==> src/rtl/mips_dbg_pkg.sv <==
// Shared definitions for the MIPS debug run-control path: command codes,
// state encoding and default widths.
package mips_dbg_pkg;

  localparam logic [2:0] CMD_NOP  = 3'd0;
  localparam logic [2:0] CMD_RUN  = 3'd1;
  localparam logic [2:0] CMD_HALT = 3'd2;
  localparam logic [2:0] CMD_STEP = 3'd3;
  localparam logic [2:0] CMD_DUMP = 3'd4;

  localparam logic [2:0] ST_HALT     = 3'd0;
  localparam logic [2:0] ST_RUN      = 3'd1;
  localparam logic [2:0] ST_STEP     = 3'd2;
  localparam logic [2:0] ST_DUMP_CS  = 3'd3;
  localparam logic [2:0] ST_DUMP_GAP = 3'd4;

  localparam int unsigned NB_STEP_DEF = 16;

  // Host commands are only taken while halted or free-running.
  function automatic logic accepts_cmd(input logic [2:0] st);
    return (st == ST_HALT) || (st == ST_RUN);
  endfunction

endpackage

==> src/rtl/mips_dbg_dump_timer.sv <==
// Per-stage DUMP watchdog: counts cycles a chip-select is held and ends the
// stage on the slave's done pulse or after TIMEOUT cycles.
module mips_dbg_dump_timer #(
  parameter int unsigned TIMEOUT = 1024
) (
  input  logic clk,
  input  logic rst_n,
  input  logic load,
  input  logic run,
  input  logic spi_done,
  output logic done,
  output logic expired
);

  localparam int unsigned CW = $clog2(TIMEOUT) + 1;
  localparam logic [CW-1:0] LAST = CW'(TIMEOUT - 1);

  logic [CW-1:0] cnt;
  logic          at_last;

  assign at_last = (cnt == LAST);
  // A done pulse landing on the final cycle still counts as a clean transfer.
  assign done    = run & (spi_done | at_last);
  assign expired = run & ~spi_done & at_last;

  always_ff @(posedge clk or negedge rst_n) begin
    if (!rst_n) begin
      cnt <= '0;
    end else if (load) begin
      cnt <= '0;
    end else if (run && !done) begin
      cnt <= cnt + CW'(1);
    end
  end

endmodule

==> src/rtl/mips_debug_sequencer.sv <==
// Run-control sequencer: RUN/HALT/STEP-N pipeline gating and ordered SPI
// stage dumps. Optional breakpoint compare under MIPS_DBG_BREAKPOINT_EN.
module mips_debug_sequencer
  import mips_dbg_pkg::*;
#(
  parameter int unsigned NB_BITS  = 32,
  parameter int unsigned NB_STEP  = NB_STEP_DEF,
  parameter int unsigned N_STAGES = 4,
  parameter int unsigned TIMEOUT  = 1024
) (
  input  logic                i_clk,
  input  logic                i_rst,
  input  logic                i_cmd_valid,
  input  logic [2:0]          i_cmd,
  input  logic [NB_STEP-1:0]  i_step_count,
  output logic                o_cmd_ready,
  input  logic                i_prog_end,
  input  logic [NB_BITS-1:0]  i_pc,
  input  logic [NB_BITS-1:0]  i_bp_addr,
  input  logic                i_bp_enb,
  input  logic                i_spi_done,
  output logic                o_debug_enb,
  output logic [N_STAGES-1:0] o_spi_cs,
  output logic                o_halted,
  output logic                o_bp_hit,
  output logic                o_dump_err,
  output logic [NB_BITS-1:0]  o_cycle_cnt
);

  localparam int unsigned SW = (N_STAGES > 1) ? $clog2(N_STAGES) : 1;

  logic [2:0]          state, state_nxt;
  logic [NB_STEP-1:0]  rem, rem_nxt;
  logic [SW-1:0]       stage, stage_nxt;
  logic [N_STAGES-1:0] cs_nxt;
  logic                accept, stop, bp_match;
  logic                tmr_load, tmr_done, tmr_expired;
  logic                bp_set, bp_clr, err_set, err_clr;

`ifdef MIPS_DBG_BREAKPOINT_EN
  assign bp_match = i_bp_enb & o_debug_enb & (i_pc == i_bp_addr);
`else
  logic unused_bp;
  assign unused_bp = ^{i_pc, i_bp_addr, i_bp_enb};
  assign bp_match  = 1'b0;
`endif

  assign o_cmd_ready = accepts_cmd(state);
  assign o_halted    = (state == ST_HALT);
  assign accept      = i_cmd_valid & o_cmd_ready;
  assign stop        = ((state == ST_RUN) || (state == ST_STEP)) & (i_prog_end | bp_match);

  mips_dbg_dump_timer #(
    .TIMEOUT (TIMEOUT)
  ) u_timer (
    .clk      (i_clk),
    .rst_n    (i_rst),
    .load     (tmr_load),
    .run      (state == ST_DUMP_CS),
    .spi_done (i_spi_done),
    .done     (tmr_done),
    .expired  (tmr_expired)
  );

  always_comb begin
    state_nxt = state;
    rem_nxt   = rem;
    stage_nxt = stage;
    tmr_load  = 1'b0;
    bp_set    = 1'b0;
    bp_clr    = 1'b0;
    err_set   = 1'b0;
    err_clr   = 1'b0;
    case (state)
      ST_HALT: begin
        if (accept) begin
          case (i_cmd)
            CMD_RUN: begin
              state_nxt = ST_RUN;
              bp_clr    = 1'b1;
            end
            CMD_STEP: begin
              state_nxt = ST_STEP;
              rem_nxt   = (i_step_count == '0) ? NB_STEP'(1) : i_step_count;
              bp_clr    = 1'b1;
            end
            CMD_DUMP: begin
              state_nxt = ST_DUMP_CS;
              stage_nxt = '0;
              tmr_load  = 1'b1;
              err_clr   = 1'b1;
            end
            default: ;
          endcase
        end
      end
      ST_RUN: begin
        if (stop || (accept && i_cmd == CMD_HALT)) state_nxt = ST_HALT;
      end
      ST_STEP: begin
        // rem counts the enabled cycles still owed, including this one.
        if (stop || rem <= NB_STEP'(1)) state_nxt = ST_HALT;
        else                            rem_nxt   = rem - NB_STEP'(1);
      end
      ST_DUMP_CS: begin
        if (tmr_done) begin
          state_nxt = ST_DUMP_GAP;
          err_set   = tmr_expired;
        end
      end
      ST_DUMP_GAP: begin
        if (stage == SW'(N_STAGES - 1)) begin
          state_nxt = ST_HALT;
        end else begin
          state_nxt = ST_DUMP_CS;
          stage_nxt = stage + SW'(1);
          tmr_load  = 1'b1;
        end
      end
      default: state_nxt = ST_HALT;
    endcase
    if (stop && bp_match) bp_set = 1'b1;
  end

  always_comb begin
    cs_nxt = '1;
    if (state_nxt == ST_DUMP_CS) cs_nxt[stage_nxt] = 1'b0;
  end

  always_ff @(posedge i_clk or negedge i_rst) begin
    if (!i_rst) begin
      state       <= ST_HALT;
      rem         <= '0;
      stage       <= '0;
      o_debug_enb <= 1'b0;
      o_spi_cs    <= '1;
      o_bp_hit    <= 1'b0;
      o_dump_err  <= 1'b0;
      o_cycle_cnt <= '0;
    end else begin
      state       <= state_nxt;
      rem         <= rem_nxt;
      stage       <= stage_nxt;
      o_debug_enb <= (state_nxt == ST_RUN) || (state_nxt == ST_STEP);
      o_spi_cs    <= cs_nxt;
      o_cycle_cnt <= o_cycle_cnt + NB_BITS'(o_debug_enb);
      if (bp_set)      o_bp_hit <= 1'b1;
      else if (bp_clr) o_bp_hit <= 1'b0;
      if (err_set)      o_dump_err <= 1'b1;
      else if (err_clr) o_dump_err <= 1'b0;
    end
  end

endmodule

==> config.mk <==
export PLATFORM = asap7
export DESIGN_NAME = mips_debug_sequencer
export DESIGN_NICKNAME = d
export VERILOG_FILES = /design/src/rtl/mips_dbg_pkg.sv /design/src/rtl/mips_dbg_dump_timer.sv /design/src/rtl/mips_debug_sequencer.sv
export SDC_FILE = /design/constraint.sdc
export NUM_CORES = 1
export LEC_CHECK = 0
export ABC_AREA = 1
export BUFFER_PORTS_ARGS = -buffer_cell BUFx2_ASAP7_75t_R
export CAP_MARGIN = 0
export CORE_MARGIN = 1.5
export CORE_UTILIZATION = 52
export CORNER = TC
export DETAILED_ROUTE_END_ITERATION = 8
export GPL_TIMING_DRIVEN = 0
export HOLD_SLACK_MARGIN = 8.0
export PLACE_DENSITY = 0.91
export SETUP_SLACK_MARGIN = 40.0
export SYNTH_ARGS = -nofsm -noshare
export SYNTH_HDL_FRONTEND = slang
export SYNTH_SLANG_ARGS = --single-unit
==> constraint.sdc <==
# times in ps, capacitances in fF
create_clock -name i_clk -period 420 [get_ports i_clk]
set_clock_uncertainty 15 [all_clocks]
set_input_delay 105 -clock i_clk [delete_from_list [all_inputs] [get_ports i_clk]]
set_output_delay 105 -clock i_clk [all_outputs]
set_load 3 [all_outputs]
==> out/results.ini, run 1 <==
[power_and_ir_drop]
p_switching_mw=0.3025
clockPowerShare_pct=17.5
peakVddDrop_uv=3682
seqPwrFrac_pct=38.5
intPower_mw=0.4082
leakagePower_nw=51.81
power_switching_share_pct=42.56
p_comb_share_pct=44.0
power_mw=0.7108
power.density_nw_per_um2=9746

[placed_design]
place.gp.congestion=0.5341
hpwl_um=829
placement.io_buffers=63
dp_worst_setup_slack_ps=54.33

[critical_path]
worstSetupStartpointType=flop
worst-path-max-fanout=5
crit_path_cell_trace=AND2x4, NAND2x2, INVx1, BUFx2
cp-end-kind=output pin
critPathMaxStageDelay_ps=77
r2r_cells=9
worstPathArrival_ps=232
critical_path_class=flop to output pin
crit_required_ps=300
slowest_stage=DFFASRHQNx1

[detailed_routing]
num_vias=4072
wl_m4_um=89
drc=0
wire_per_inst_um=1.590
m2_length_um=386
wl_mm=1.056
m3WireLength_um=539
firstDrtPassIters=6
drt-initial-drc-count=63
ant_nets=0
viasPerCell=6.133

[die]
die_area_um2=191.0
coreArea_um2=113.7
ioPinCount=130
initial_core_util_pct=53.54
die_x_um=13.82
row_count=39
fp.dieH_um=13.82

[grt]
grtUsageTotal_pct=6.753
grt_pass1_vias=3911
grt_pass1_wl_mm=1.745
overflow=0
grt_max_degree=71

[synthesis]
yosys.area.top_type_share_pct=43.58
syn_area_um2=60.89
synth_warnings=1
ys_types=35
synth-main-ff-cell=DFFASRHQNx1
syn_inst=437
yosys-top-cells-area=DFFASRHQNx1, NOR2x1, XOR2x2
synth_top_cell_by_area=DFFASRHQNx1
synth_seq_cells=70
ys_async_sr_fraction_pct=100.0
synth.yosys.seq_area_share_pct=43.58
avgSynthCellArea_um2=0.1393

[timing]
slew_viol_final=0
fmax_ghz=2.837
setup_violations=0
slew_headroom_pct=75.13
post-route-period-util_pct=83.91
setup_slack_ps=67.56
tightest_slew_ps=79.60
finalHoldViolCount=0
fin_crit_ps=352.4
rsz0062_at_grt=no
tns_ps=0

[clocking]
cts-root-buf=BUFx4
cts_resized=0
htree_levels=3
clk_path_buf_depth=2
hold_buffers=0
clock_latency_ps=63
clk_pin_slew_ps=24
cts_tree=built
cts_buffers=9
cts_sinks=70
cts_setup_buffers=0

[finish]
synthToLayoutAreaGrowth_pct=19.78
nets=671
nFillCells=551
diodes=0
drive_above_1_share_pct=30.55

[min_path]
hold_path.class=primary input to asynchronous set/reset pin

[outcome]
status=finished, final reports clean

[flow_run]
max_cap_viol_count=0

==> critical path, delay by kind of cell, from the launching register on <==
| family | cells | cell delay, ps |
|---|---|---|
| DFF | 1 | 77 |
| and+or+nand+nor | 2 | 47 |
| buffers and inverters | 2 | 44 |
==> sequential cells by signal, summed over array words and instances (netlist names) <==
signal and count:
o_cycle_cnt 32, o_debug_enb 1, o_dump_err 1, o_spi_cs 4, rem 16, stage 2, state 3, u_timer.cnt 11
==> Yosys cell counts (all sizes together), types with 2 or more instances <==
cell	instances
OAI21	10
OR2	4
BUF	9
NOR2	66
AND2	24
AOI211	3
DFFASRHQN	70
OA21	9
XOR2	26
NAND3	4
AOI21	29
AND3	23
AO21	23
OR3	2
NOR3	2
NAND2	42
OR4	8
OA22	3
INV	72
==> path summary, 6_finish.rpt <==
kind,start,endpoint,slack (ps)
setup reg to reg,state[0]$_DFF_PN0_,rem[3]$_DFFE_PN0P_,87
max in group asynchronous,i_rst,o_spi_cs[1]$_DFF_PN1_,269
setup / recovery,state[2]$_DFF_PN0_,o_halted,68
hold reg to reg,u_timer.cnt[10]$_DFFE_PN0P_,u_timer.cnt[10]$_DFFE_PN0P_,44
min in group i_clk,u_timer.cnt[10]$_DFFE_PN0P_,u_timer.cnt[10]$_DFFE_PN0P_,44
hold / removal,i_rst,o_cycle_cnt[23]$_DFF_PN0_,32
==> cell type report <==
cell class / count / area (um2) / share of cell area, %
Tap cell: 78 / 2.274 / 3.119
Tie cell: 71 / 3.106 / 4.258
Sequential cell: 70 / 26.54 / 36.39
Clock inverter: 5 / 0.4228 / 0.5798
Timing Repair Buffer: 65 / 5.234 / 7.177
Inverter: 72 / 3.193 / 4.378
Buffer: 9 / 0.8894 / 1.220
Multi-Input combinational cell: 284 / 30.18 / 41.38
Clock buffer: 10 / 1.094 / 1.499
==> routing by layer <==
| metal | track usage, % | share of wire [%] | vias up |
|---|---|---|---|
| M1 | - | - | 1591 |
| M2 | 14.31 | 37 | 2214 |
| M3 | 14.18 | 51 | 223 |
| M4 | 1.960 | 8.4 | 44 |
| M5 | 2.474 | 3.9 | 0 |
| M6 | 0 | 0 | 0 |
| M7 | 0 | 0 | - |
==> power groups by stage <==
stage / Clock (mW) / Combinational, mW / Sequential (mW)
floorplan: 0 / 0.266 / 0.271
global placement: 0 / 0.306 / 0.276
detailed placement: 0 / 0.311 / 0.278
CTS: 0.126 / 0.312 / 0.274
global route: 0.132 / 0.328 / 0.278
finish: 0.124 / 0.313 / 0.274
==> layout by cell type (no fill, tap or decap), types with 2 or more instances in the layout <==
cell	netlist	layout
NAND3x1	4	4
BUFx16f	0	2
NAND2x1	37	37
OAI21x1	10	10
AND3x1	23	23
XOR2x2	26	26
AOI21x1	29	29
BUFx4	0	9
INVx2	3	3
TIEHIx1	1	70
INVx5	0	2
OR2x2	4	4
NOR2x1	62	62
AO21x1	13	13
INVx3	0	3
OA22x2	3	3
OA21x2	9	9
AO21x2	10	10
NOR2x2	4	4
OR4x1	8	8
DFFASRHQNx1	70	70
OR3x1	2	2
BUFx6f	3	3
NAND2x2	5	5
BUFx2	5	68
AOI211x1	3	3
INVx1	69	69
AND2x2	23	23
==> kinds of logic (layout without fill, tap and decap cells) <==
family	after synthesis	after routing	share of synthesized area [%]
AOI/OAI and AO/OA	80	80	14.87
xor gates and xnor gates	27	27	7.112
buffers and inverters	81	161	6.705
DFF	70	70	43.58
other	2	71	0.1437
and+or+nand+nor	177	177	27.59
==> through the flow <==
stage	cell area, um2	utilization [%]	hold WS (ps)	cells
3_5_place_dp	70.77	62.23	44.57	647
6_report	72.93	64.13	31.75	664
5_1_grt	72.93	64.13	30.14	664
2_1_floorplan	63.90	-	41.75	506
3_3_place_gp	70.77	62.23	43.86	647
4_1_cts	72.29	63.56	44.30	662
No activity file was read; power rests on OpenSTA's default activity.
==> run 2, diff against run 1 <==
Settings changed: CORE_UTILIZATION 52 to 49, PLACE_DENSITY 0.91 to 0.9.
Clock period 420 ps to 310 ps, I/O delays scaled along.
==> out/results.ini, run 2 (synthesis results as in run 1) <==
[clocking]
clk_pin_slew_ps=24
cts_buffers=9
clk_path_buf_depth=2
cts-root-buf=BUFx4
cts_sinks=70
htree_levels=3
clock_latency_ps=64
cts_tree=built

[placed_design]
hpwl_um=848
placed_area_um2=71.63
placement.io_buffers=63
place.gp.congestion=0.5432

[timing]
tightest_slew_ps=78.21
finalHoldViolCount=0
rsz0062_at_grt=yes
slew_viol_final=0
post-route-period-util_pct=100.2
fmax_ghz=3.220
slew_headroom_pct=75.56
setup_slack_ps=-0.5966
fin_crit_ps=310.6
setup_violations=1

[critical_path]
worst-path-max-fanout=7
critical_path_class=flop to flop
crit_required_ps=340
rr_startpoint=state[1]$_DFF_PN0_
regToRegSetupSlack_ps=-0.6
critPathMaxStageDelay_ps=75
worstPathArrival_ps=340
slowest_stage=DFFASRHQNx1
r2r_cells=9
rr_endpoint=rem[15]$_DFFE_PN0P_
critPathMostFrequentCell=AOI21x1
cp-end-kind=flop
worstSetupStartpointType=flop
crit_path_cell_trace=BUFx3, AND3x4, AND2x4, AOI21x1, NAND2x2, NOR2x2, BUFx6f, AOI21x1, AOI21x1

[grt]
grt_pass1_wl_mm=2.048
overflow=0
grt_max_degree=71
grt_pass1_vias=4468
grtUsageTotal_pct=7.842

[power_and_ir_drop]
seqPwrFrac_pct=30.6
intPower_mw=0.6966
clockPowerShare_pct=16.8
leakagePower_nw=79.38
power_switching_share_pct=39.82
peakVddDrop_uv=6408
p_comb_share_pct=52.7
p_switching_mw=0.4609
power_mw=1.158
power.density_nw_per_um2=13390

[detailed_routing]
viasPerCell=6.242
wire_per_inst_um=1.834
firstDrtPassIters=4
drt-initial-drc-count=103
wl_mm=1.401
num_vias=4769
drc=0
ant_nets=0

[finish]
diodes=0
final_cell_mix=BUFx3, DFFASRHQNx1, TIEHIx1, BUFx2, NOR2x1
nets=768
top_regs=o_cycle_cnt x32, rem x16, u_timer.cnt x11
drive_above_1_share_pct=48.54
design_area_um2=86.44
largest_reg_flops=32
synthToLayoutAreaGrowth_pct=41.98
final_common_cell=BUFx3
postLayoutCoreUtil_pct=71.95
top_register=o_cycle_cnt

[die]
die_x_um=14.15
initial_core_util_pct=50.68
row_count=40
ioPinCount=130
die_area_um2=200.1
fp.dieH_um=14.15
coreArea_um2=120.1

[outcome]
violations=negative setup slack
status=complete, but fails checks

[flow_run]
max_cap_viol_count=0

[min_path]
hold_path.class=primary input to asynchronous set/reset pin

==> run 2: cell count changes in the layout (fill, tap and decap cells not counted), moves of 5 or more <==
cell | previous run | this run
AND3x4 | 0 | 5
AND2x2 | 23 | 13
NOR2x1 | 62 | 47
NAND2x2 | 5 | 13
BUFx3 | 1 | 93
BUFx2 | 68 | 52
AND2x4 | 1 | 11
INVx2 | 3 | 26
INVx1 | 69 | 43
NOR2x2 | 4 | 19
BUFx6f | 3 | 26
NAND2x1 | 37 | 29
AND3x1 | 23 | 18
==> run 2: through the flow <==
stage / std cells / setup slack, ps / hold WS, ps / setup TNS (ps)
6_report: 764 / -0.5966 / 20.57 / -0.5966
5_1_grt: 764 / -9.999 / 17.27 / -148.2
4_1_cts: 735 / 1.281 / 21.59 / 0
3_5_place_dp: 649 / -18.00 / 44.72 / -300.0
3_3_place_gp: 649 / -9.887 / 43.76 / -154.7
2_1_floorplan: 506 / 7.161 / 35.83 / 0
==> run 2: power by group through the flow <==
stage | combinational, mW | sequential, mW | clock [mW]
5_1_grt | 0.634 | 0.359 | 0.205
3_5_place_dp | 0.424 | 0.376 | 0
2_1_floorplan | 0.362 | 0.368 | 0
4_1_cts | 0.566 | 0.352 | 0.193
3_3_place_gp | 0.417 | 0.374 | 0
6_report | 0.610 | 0.354 | 0.194
==> run 2: worst max path at each step <==
stage                             startpoint                   endpoint  cells after the start
finish                    state[1]$_DFF_PN0_        rem[15]$_DFFE_PN0P_                      9
global route        o_cycle_cnt[0]$_DFF_PN0_  o_cycle_cnt[31]$_DFF_PN0_                      8
CTS                    o_debug_enb$_DFF_PN0_  o_cycle_cnt[22]$_DFF_PN0_                      8
detailed placement        state[0]$_DFF_PN0_         rem[1]$_DFFE_PN0P_                      9
global placement          state[0]$_DFF_PN0_         rem[6]$_DFFE_PN0P_                      9
floorplan                 state[0]$_DFF_PN0_         rem[6]$_DFFE_PN0P_                      9
==> run 2: area by class of cell <==
type                       instances  area [um2]
fill                             502       33.69
multi-input combinational        284       32.82
sequential                        70       26.54
timing repair buffer             162       15.18
inverter                          72       3.645
tie                               71       3.106
tap                               80       2.333
clock buffer                      14       1.648
buffer                             9       1.035
clock inverter                     2      0.1458
==> run 2: worst max-delay path: cells and delay by family (launching register included) <==
| family | cells | cell delay [ps] |
|---|---|---|
| flops | 1 | 75 |
| simple gates | 4 | 89 |
| compound gates | 3 | 50 |
| buf+inv | 2 | 59 |
==> run 2: what timing repair did <==
| item | in CTS | in global routing |
|---|---|---|
| cloned | 4 | 0 |
| gates resized for setup | 64 | 47 |
| endpoints found under the setup margin | 78 | 88 |
| endpoints found under the hold margin | 0 | 14 |
| hold buffers | 0 | 1 |
| pin swaps | 31 | 19 |
| setup buffers | 66 | 26 |
==> run 2: layer usage <==
layer	global-route usage [%]	routed length (um)	part of all wire, %
M7	0	0	0
M6	0	0	0
M5	1.949	34	2.4
M4	2.183	117	8.4
M3	17.34	782	56
M2	16.55	466	33
==> run 3, diff against run 2 <==
Settings changed: CELL_PAD_IN_SITES_DETAIL_PLACEMENT set to 0, CELL_PAD_IN_SITES_GLOBAL_PLACEMENT set to 2, CORE_UTILIZATION 49 to 31, PLACE_DENSITY 0.9 to 0.89.
==> out/results.ini, run 3 (synthesis results as in run 1) <==
[die]
initial_core_util_pct=31.61
coreArea_um2=192.6
die_area_um2=289.5
fp.dieH_um=17.01
ioPinCount=130
row_count=51
die_x_um=17.01

[detailed_routing]
num_vias=4441
wl_mm=1.231
firstDrtPassIters=4
drt-initial-drc-count=92
drc=0
wire_per_inst_um=1.576
viasPerCell=5.686
ant_nets=0

[clocking]
clock_latency_ps=63
cts_buffers=9
cts_tree=built
htree_levels=3
cts-root-buf=BUFx4
clk_path_buf_depth=2
clk_pin_slew_ps=23
cts_sinks=70

[timing]
slew_viol_final=0
setup_violations=6
finalHoldViolCount=0
setup_slack_ps=-1.022
rsz0062_at_grt=yes
fin_crit_ps=311.0
whs_ps=23.35
fmax_ghz=3.215
tightest_slew_ps=108.9
slew_headroom_pct=65.98
tns_ps=-4.472
post-route-period-util_pct=100.3

[outcome]
status=complete, but fails checks
violations=negative setup slack

[placed_design]
hpwl_um=883.4
dp_worst_setup_slack_ps=-18.02
place.gp.congestion=0.5209
placement.io_buffers=63

[finish]
top_regs=o_cycle_cnt x32, rem x16, u_timer.cnt x11
top_register=o_cycle_cnt
final_common_cell=BUFx3
nets=764
nFillCells=949
register_area_um2=26.54
drive_above_1_share_pct=46.54
largest_reg_flops=32
diodes=0
synthToLayoutAreaGrowth_pct=40.47
postLayoutCoreUtil_pct=44.41
multi_input_area_um2=31.89
final_cell_mix=BUFx3, DFFASRHQNx1, TIEHIx1, NOR2x1, BUFx2

[grt]
overflow=0
grtUsageTotal_pct=5.357
grt_max_degree=31
grt_pass1_vias=4238
grt_pass1_wl_mm=2.021

[power_and_ir_drop]
peakVddDrop_uv=3332
power.density_nw_per_um2=13190
leakagePower_nw=76.87

[critical_path]
worst-path-max-fanout=7
worstPathArrival_ps=341
crit_required_ps=340
critical_path_class=flop to flop
cp-end-kind=flop
worstSetupStartpointType=flop

[flow_run]
max_cap_viol_count=0

[min_path]
hold_path.class=primary input to flop

-- run 3: worst max-delay path: stages (launching register included) --
cell and delay [ps]:
DFFASRHQNx1 75, INVx1 20, AND3x1 33, AND2x2 26
AOI21x1 18, NAND2x2 20, NOR2x2 26, BUFx6f 30
NOR2x1 11, AO21x2 16
-- run 3: area by class of cell --
type                       instances  share of cell area [%]
multi-input combinational        284                   37.28
sequential                        70                   31.03
timing repair buffer             158                   17.20
inverter                          72                   4.211
tie                               71                   3.631
tap                              102                   3.478
clock buffer                      13                   1.722
buffer                             9                   1.244
clock inverter                     2                  0.2046
-- run 3: repair_timing --
action	4_1_cts	5_1_grt
cloned	3	0
pin swaps	18	19
resized for setup	49	41
hold endpoints to repair	0	4
hold buffers	0	1
endpoints found under the setup margin	81	90
setup buffers	65	24
-- run 3: final timing paths --
check	from	endpoint	slack, ps	depth (start not counted)
max in group asynchronous	i_rst	rem[5]$_DFFE_PN0P_	171	3
worst max register to register	state[1]$_DFF_PN0_	rem[5]$_DFFE_PN0P_	-1	9
min in group asynchronous	i_rst	o_cycle_cnt[6]$_DFF_PN0_	25	2
worst min-delay path	i_step_count[13]	rem[13]$_DFFE_PN0P_	23	3
worst max-delay path	state[1]$_DFF_PN0_	rem[5]$_DFFE_PN0P_	-1	9
worst min register to register	u_timer.cnt[10]$_DFFE_PN0P_	u_timer.cnt[10]$_DFFE_PN0P_	44	1
-- run 3: report_power, final --
part | leakage, nW | internal [mW] | switching (mW) | total, mW
registers | 10.9 | 0.290 | 0.0610 | 0.350
clock network | 2.03 | 0.0883 | 0.0938 | 0.182
logic | 63.9 | 0.300 | 0.295 | 0.595
total | 76.9 | 0.678 | 0.450 | 1.13
-- run 3: metrics by stage --
stage                     total power, mW  area (um2)  cells
after detailed placement           0.8045       72.86    673
after floorplan                    0.7301       64.71    506
after global placement             0.7970       72.27    671
after global routing                1.173       85.53    781
final                               1.128       85.53    781
after CTS                           1.103       82.07    756
-- run 3: metal layers --
| layer | part of all wire (%) | GRT usage [%] | up-vias | wire length (um) |
|---|---|---|---|---|
| M7 | 0 | 0 | - | 0 |
| M6 | 0 | 0 | 0 | 0 |
| M5 | 3.7 | 1.980 | 0 | 45 |
| M4 | 6.3 | 1.480 | 43 | 77 |
| M3 | 52 | 11.20 | 173 | 640 |
| M2 | 38 | 11.38 | 2449 | 469 |
| M1 | - | - | 1776 | - |
